<file path="config.mk">
export PLATFORM = asap7
export DESIGN_NAME = register_file
export DESIGN_NICKNAME = d
export VERILOG_FILES = /design/src/rtl/register_file.sv
export SDC_FILE = /design/constraint.sdc
export NUM_CORES = 2
export LEC_CHECK = 0
export ABC_AREA = 1
export CAP_MARGIN = 0
export CORE_MARGIN = 1
export CORE_UTILIZATION = 30
export CORNER = BC
export CTS_CLUSTER_DIAMETER = 10
export DETAILED_ROUTE_END_ITERATION = 16
export DONT_BUFFER_PORTS = 1
export GPL_ROUTABILITY_DRIVEN = 0
export PLACE_DENSITY = 0.46
export SETUP_SLACK_MARGIN = 5.0
export SYNTH_ARGS = -nofsm -noshare
export SYNTH_HDL_FRONTEND = slang
export SYNTH_SLANG_ARGS = --single-unit
</file>
<file path="constraint.sdc">
# times in ps, capacitances in fF
create_clock -name clk -period 730 [get_ports clk]
set_input_delay 182.5 -clock clk [delete_from_list [all_inputs] [get_ports clk]]
set_output_delay 182.5 -clock clk [all_outputs]
set_load 5 [all_outputs]
</file>
<file path="src/rtl/register_file.sv">
// Fifteen-entry register file with two combinational read ports, one write port,
// and address 15 mapped to an externally supplied value (PC+8) that is never stored.
module register_file #(
    parameter int WIDTH = 32
) (
    input  logic             clk,
    input  logic             rst_n,
    input  logic             WE3,
    input  logic [3:0]       A1,
    input  logic [3:0]       A2,
    input  logic [3:0]       A3,
    input  logic [WIDTH-1:0] WD3,
    input  logic [WIDTH-1:0] R15,
    output logic [WIDTH-1:0] RD1,
    output logic [WIDTH-1:0] RD2,
    output logic [WIDTH-1:0] R0,
    output logic [WIDTH-1:0] R1
);

    localparam int NREGS = 15;

    logic [WIDTH-1:0] regs_q [NREGS];
    logic [WIDTH-1:0] regs_d [NREGS];

    // Address 15 never matches any slot, so writes to it fall through untouched.
    always_comb begin
        for (int i = 0; i < NREGS; i++) begin
            regs_d[i] = regs_q[i];
            if (WE3 && (A3 == i[3:0])) begin
                regs_d[i] = WD3;
            end
        end
    end

    always_ff @(posedge clk) begin
        for (int i = 0; i < NREGS; i++) begin
            if (!rst_n) begin
                regs_q[i] <= '0;
            end else begin
                regs_q[i] <= regs_d[i];
            end
        end
    end

    function automatic logic [WIDTH-1:0] read_port(
        input logic [3:0]       addr,
        input logic [WIDTH-1:0] pc_val
    );
        logic [WIDTH-1:0] val;
        val = pc_val;
        for (int i = 0; i < NREGS; i++) begin
            if (addr == i[3:0]) begin
                val = regs_q[i];
            end
        end
        return val;
    endfunction

    assign RD1 = read_port(A1, R15);
    assign RD2 = read_port(A2, R15);
    assign R0  = regs_q[0];
    assign R1  = regs_q[1];

endmodule

</file>
==> report_table.html <==
<table>
<tr><th>Metric</th><th>Value</th></tr>
<tr><th colspan="2">Floorplanning</th></tr>
<tr><td>Placeable Area</td><td>1601 µm²</td></tr>
<tr><td>Cell Rows</td><td>between 100 and 150</td></tr>
<tr><td>Number of primary I/O pins</td><td>207</td></tr>
<tr><td>Vertical die dimension</td><td>about 42 µm</td></tr>
<tr><td>Horizontal die dimension</td><td>42.14 µm</td></tr>
<tr><td>Area enclosed by the die boundary</td><td>around 1800 µm²</td></tr>
<tr><td>Starting utilization of the core area</td><td>a little under a third</td></tr>
<tr><th colspan="2">Timing</th></tr>
<tr><td>Max Slew Vio Count</td><td>7</td></tr>
<tr><td>Post-Route Skew</td><td>0 ps</td></tr>
<tr><td>Post-route worst setup slack</td><td>76.98 ps</td></tr>
<tr><td>Count of final hold-check violations</td><td>0</td></tr>
<tr><td>Total of endpoints with negative setup slack in the final report</td><td>0</td></tr>
<tr><td>Sum of negative setup slack</td><td>0 ps</td></tr>
<tr><td>Slew of the pin with the lowest slew margin</td><td>321.1 ps</td></tr>
<tr><td>Final critical-path share of the clock period</td><td>89.45%</td></tr>
<tr><td>Max-Slew Margin vs Limit</td><td>-0.3429%</td></tr>
<tr><td>Achievable clock frequency</td><td>around 1.5 GHz</td></tr>
<tr><td>Setup repair after global routing missed its margin</td><td>no</td></tr>
<tr><td>Post-route minimum period</td><td>653.0 ps</td></tr>
<tr><th colspan="2">Setup path</th></tr>
<tr><td>Number of cells on the critical path</td><td>16</td></tr>
<tr><td>Library cell contributing the largest single delay on the critical path</td><td>INVx2_ASAP7_75t_R</td></tr>
<tr><td>CP Cell Sequence</td><td>NOR2x2 -&gt; INVx3 -&gt; NOR2x2 -&gt; INVx2 -&gt; BUFx6f -&gt; NOR2x1 -&gt; AOI21x1 -&gt; OAI21x1 -&gt; AOI21x1 -&gt; OAI21x1 -&gt; AOI21x1 -&gt; OAI21x1 -&gt; AOI21x1 -&gt; OAI21x1 -&gt; AOI21x1 -&gt; OAI21x1</td></tr>
<tr><td>Nature of the critical path startpoint</td><td>input port</td></tr>
<tr><td>Nature of the critical path endpoint</td><td>primary output</td></tr>
<tr><td>R2r setup slk</td><td>625 ps</td></tr>
<tr><td>Critical path arrival</td><td>about 470 ps</td></tr>
<tr><td>Worst Setup Path Type</td><td>input port to primary output</td></tr>
<tr><td>Slowest stage delay, CP</td><td>36 ps</td></tr>
<tr><td>Number of cells on the worst reg-to-reg path</td><td>2</td></tr>
<tr><td>RR Startpoint</td><td>regs_q[0][50]</td></tr>
<tr><td>Reg2reg end</td><td>regs_q[0][50]</td></tr>
<tr><td>Dominant delay contributor by cell family on the critical path</td><td>compound AO/OA/AOI/OAI gates</td></tr>
<tr><td>Required @ worst endpoint</td><td>~550 ps</td></tr>
<tr><td>Maximum fanout encountered on the critical timing path</td><td>26</td></tr>
<tr><td>Critical path buffers and inverters</td><td>3</td></tr>
<tr><th colspan="2">Outcome</th></tr>
<tr><td>Failing checks</td><td>max-slew violations</td></tr>
<tr><td>Outcome</td><td>finished with violations</td></tr>
<tr><th colspan="2">GRT</th></tr>
<tr><td>Pin count of the biggest net entering global routing</td><td>approximately 250</td></tr>
<tr><td>Global-route wire length before repair</td><td>about 20000 µm</td></tr>
<tr><td>Sum of overflow across all layers after global routing</td><td>0</td></tr>
<tr><td>Number of global-route vias before repair</td><td>roughly 30000</td></tr>
<tr><td>GR Util All Layers</td><td>just over 9%</td></tr>
<tr><th colspan="2">Pwr</th></tr>
<tr><td>Maximum resistive drop on vdd</td><td>0.002182 V</td></tr>
<tr><td>Power density over the cells</td><td>roughly 5000 nW/µm²</td></tr>
<tr><td>Leakage</td><td>around 320 nW</td></tr>
<tr><th colspan="2">Cells and area</th></tr>
<tr><td>Share of layout cells above drive strength 1</td><td>between 20% and 30%</td></tr>
<tr><td>Final layout net count</td><td>between 3000 and 4000</td></tr>
<tr><td>Max FFs per register</td><td>480</td></tr>
<tr><td>Share of the core filled with cells</td><td>around 30%</td></tr>
<tr><td>Syn-to-layout area delta</td><td>0.5974%</td></tr>
<tr><td>Top register by number of flip-flops</td><td>regs_q</td></tr>
<tr><td>Antenna diodes</td><td>0</td></tr>
<tr><td>Biggest registers after layout</td><td>regs_q x480</td></tr>
<tr><th colspan="2">CTS</th></tr>
<tr><td>Resized cells post-CTS</td><td>0</td></tr>
<tr><td>Skew-Pair Late Insertion Delay</td><td>between 80 and 90 ps</td></tr>
<tr><td>Clock root cell</td><td>BUFx8_ASAP7_75t_R</td></tr>
<tr><td>Clock buffers created by TritonCTS</td><td>31</td></tr>
<tr><td>Maximum buffer depth of the clock tree</td><td>3</td></tr>
<tr><td>Clock slew seen by the registers of the worst setup and hold paths</td><td>roughly 13 ps</td></tr>
<tr><td>TritonCTS clock tree</td><td>built</td></tr>
<tr><td>Number of clock sinks</td><td>between 400 and 500</td></tr>
<tr><td>Count of buffers added by post-CTS timing repair for setup</td><td>0</td></tr>
<tr><td>Count of hold-fix buffers inserted at cts</td><td>0</td></tr>
<tr><td>Deepest level of the CTS H-tree</td><td>1</td></tr>
<tr><th colspan="2">Logic synthesis</th></tr>
<tr><td>Area contributors post-synth</td><td>DFFHQNx1_ASAP7_75t_R, NAND2x1_ASAP7_75t_R, OA211x2_ASAP7_75t_R</td></tr>
<tr><td>Synthesized netlist cell count</td><td>between 4000 and 5000</td></tr>
<tr><td>Number of nets in the synthesized netlist</td><td>4232</td></tr>
<tr><td>Syn. warnings</td><td>2</td></tr>
<tr><td>Yosys top cell area share</td><td>28.96%</td></tr>
<tr><td>Area leader, netlist</td><td>DFFHQNx1_ASAP7_75t_R</td></tr>
<tr><td>Average cell area after synthesis</td><td>0.1164 µm²</td></tr>
<tr><td>Area of the mapped netlist</td><td>483.3 µm²</td></tr>
<tr><td>Proportion of synthesized chip area in sequential cells</td><td>around 29%</td></tr>
<tr><td>Register bit total from synthesis</td><td>480</td></tr>
<tr><td>Number of distinct library cells after synthesis</td><td>22</td></tr>
<tr><th colspan="2">Min path</th></tr>
<tr><td>Min-Delay Endpoint</td><td>regs_q[0][179]</td></tr>
<tr><td>Hold Path Cell Cnt</td><td>2</td></tr>
<tr><td>Min-Delay Path Class</td><td>flop to flop</td></tr>
<tr><td>Min-Delay Startpoint</td><td>regs_q[0][179]</td></tr>
<tr><th colspan="2">Place</th></tr>
<tr><td>Port Buf Inserts</td><td>0</td></tr>
<tr><td>Half-perimeter wire length after placement</td><td>between 10000 and 15000 µm</td></tr>
<tr><td>Worst Setup Slack post-DPL</td><td>84.90 ps</td></tr>
<tr><th colspan="2">Route</th></tr>
<tr><td>Number of detailed-route iterations in the first pass</td><td>7</td></tr>
<tr><td>Violation count after the first detailed-routing iteration</td><td>762</td></tr>
<tr><td>Via density per instance</td><td>8.385</td></tr>
<tr><td>Total Wirelength</td><td>roughly 14000 µm</td></tr>
<tr><td>Detailed-route DRC error count</td><td>0</td></tr>
<tr><td>Via count</td><td>around 35000</td></tr>
<tr><td>Post-DR wirelength/cell</td><td>3.350 µm</td></tr>
<tr><td>Remaining number of nets flagged by the antenna check after routing</td><td>0</td></tr>
<tr><th colspan="2">Job</th></tr>
<tr><td>Max-cap violation count</td><td>0</td></tr>
</table>
==> per-layer routing <==
layer | track usage [%] | wire, µm | up-vias | share of wire (%)
M1 | - | - | 13358 | -
M2 | 25.65 | 6903 | 20323 | 49
M3 | 15.88 | 5902 | 1507 | 42
M4 | 2.088 | 972 | 169 | 6.9
M5 | 1.535 | 331 | 2 | 2.3
M6 | 0 | 0 | 2 | 0
M7 | 0.09072 | 16 | - | 0.11
==> synth_stat cells <==
cell type / count
NAND2x1_ASAP7_75t_R: 755
DFFHQNx1_ASAP7_75t_R: 480
OA211x2_ASAP7_75t_R: 480
BUFx2_ASAP7_75t_R: 410
OAI21x1_ASAP7_75t_R: 388
AOI21x1_ASAP7_75t_R: 384
INVx1_ASAP7_75t_R: 380
AND3x1_ASAP7_75t_R: 208
AO21x1_ASAP7_75t_R: 201
OA21x2_ASAP7_75t_R: 179
NOR2x1_ASAP7_75t_R: 120
NAND3x1_ASAP7_75t_R: 64
BUFx3_ASAP7_75t_R: 33
AND2x2_ASAP7_75t_R: 31
BUFx4_ASAP7_75t_R: 12
BUFx4f_ASAP7_75t_R: 8
AND4x1_ASAP7_75t_R: 4
BUFx5_ASAP7_75t_R: 4
INVx2_ASAP7_75t_R: 4
NOR2x2_ASAP7_75t_R: 4
INVx3_ASAP7_75t_R: 2
NAND2x2_ASAP7_75t_R: 2
==> final cells by class <==
type	instances	area (µm²)
clock inverters	13	2.274
inverters	386	17.00
clock buffers	44	12.16
flip-flops and latches	480	140.0
multi-input cells	2820	291.9
fillers	7490	1115
repair buffers	103	11.98
well taps	371	10.82
==> tightest hold or removal path, delay by kind of cell (launching register included) <==
| family | cells | cell delay [ps] |
|---|---|---|
| buffers and inverters | 1 | 8 |
| AOI/OAI and AO/OA | 1 | 22 |
| DFF | 1 | 35 |
==> logic make-up after synthesis <==
kind of cell / synth area share (%)
AOI/OAI and AO/OA: 37.64
and+or+nand+nor: 22.56
buffers and inverters: 10.84
DFF: 28.96
==> metrics by stage <==
stage | power, mW | instances | area, µm² | hold slack [ps]
3_5_place_dp | 1.638 | 4159 | 471.4 | 52.80
3_3_place_gp | 1.637 | 4159 | 471.4 | 52.60
2_1_floorplan | 1.574 | 4153 | 483.3 | 51.59
4_1_cts | 2.525 | 4216 | 485.8 | 53.37
5_1_grt | 2.574 | 4217 | 486.1 | 54.34
6_report | 2.506 | 4217 | 486.1 | 53.29
==> worst max-delay path by stage <==
| stage | from | end | slack, ps |
|---|---|---|---|
| global route | A2[2] | RD2[7] | 67 |
| global placement | A2[2] | RD2[7] | 88 |
| detailed placement | A2[2] | RD2[7] | 85 |
| CTS | A2[2] | RD2[7] | 85 |
| finish | A1[3] | RD1[7] | 77 |
| floorplan | A2[1] | RD2[22] | 163 |
==> layout by cell type (no fill, tap or decap) <==
cell type and count:
BUFx6f_ASAP7_75t_R 31, OA211x2_ASAP7_75t_R 480, BUFx3_ASAP7_75t_R 68, INVx3_ASAP7_75t_R 4, AND2x2_ASAP7_75t_R 31, NAND2x1_ASAP7_75t_R 740
BUFx16f_ASAP7_75t_R 30, NOR2x2_ASAP7_75t_R 6, BUFx2_ASAP7_75t_R 4, AND3x1_ASAP7_75t_R 208, BUFx8_ASAP7_75t_R 3, INVx6_ASAP7_75t_R 3
INVx5_ASAP7_75t_R 4, NOR2x1_ASAP7_75t_R 118, BUFx12_ASAP7_75t_R 3, INVx1_ASAP7_75t_R 380, INVx2_ASAP7_75t_R 4, NAND3x1_ASAP7_75t_R 64
BUFx4f_ASAP7_75t_R 3, DFFHQNx1_ASAP7_75t_R 480, CKINVDCx5p33_ASAP7_75t_R 1, OAI21x1_ASAP7_75t_R 388, AO21x1_ASAP7_75t_R 201, BUFx24_ASAP7_75t_R 5
AND4x2_ASAP7_75t_R 4, CKINVDCx6p67_ASAP7_75t_R 3, AOI21x1_ASAP7_75t_R 384, NAND2x2_ASAP7_75t_R 17, OA21x2_ASAP7_75t_R 179
==> power breakdown <==
part           internal [mW]  total (mW)  switching, mW
combinational          0.215       0.559          0.344
clock                  0.488       0.903          0.415
sequential              1.02        1.04         0.0202
No activity file was read; power rests on OpenSTA's default activity.
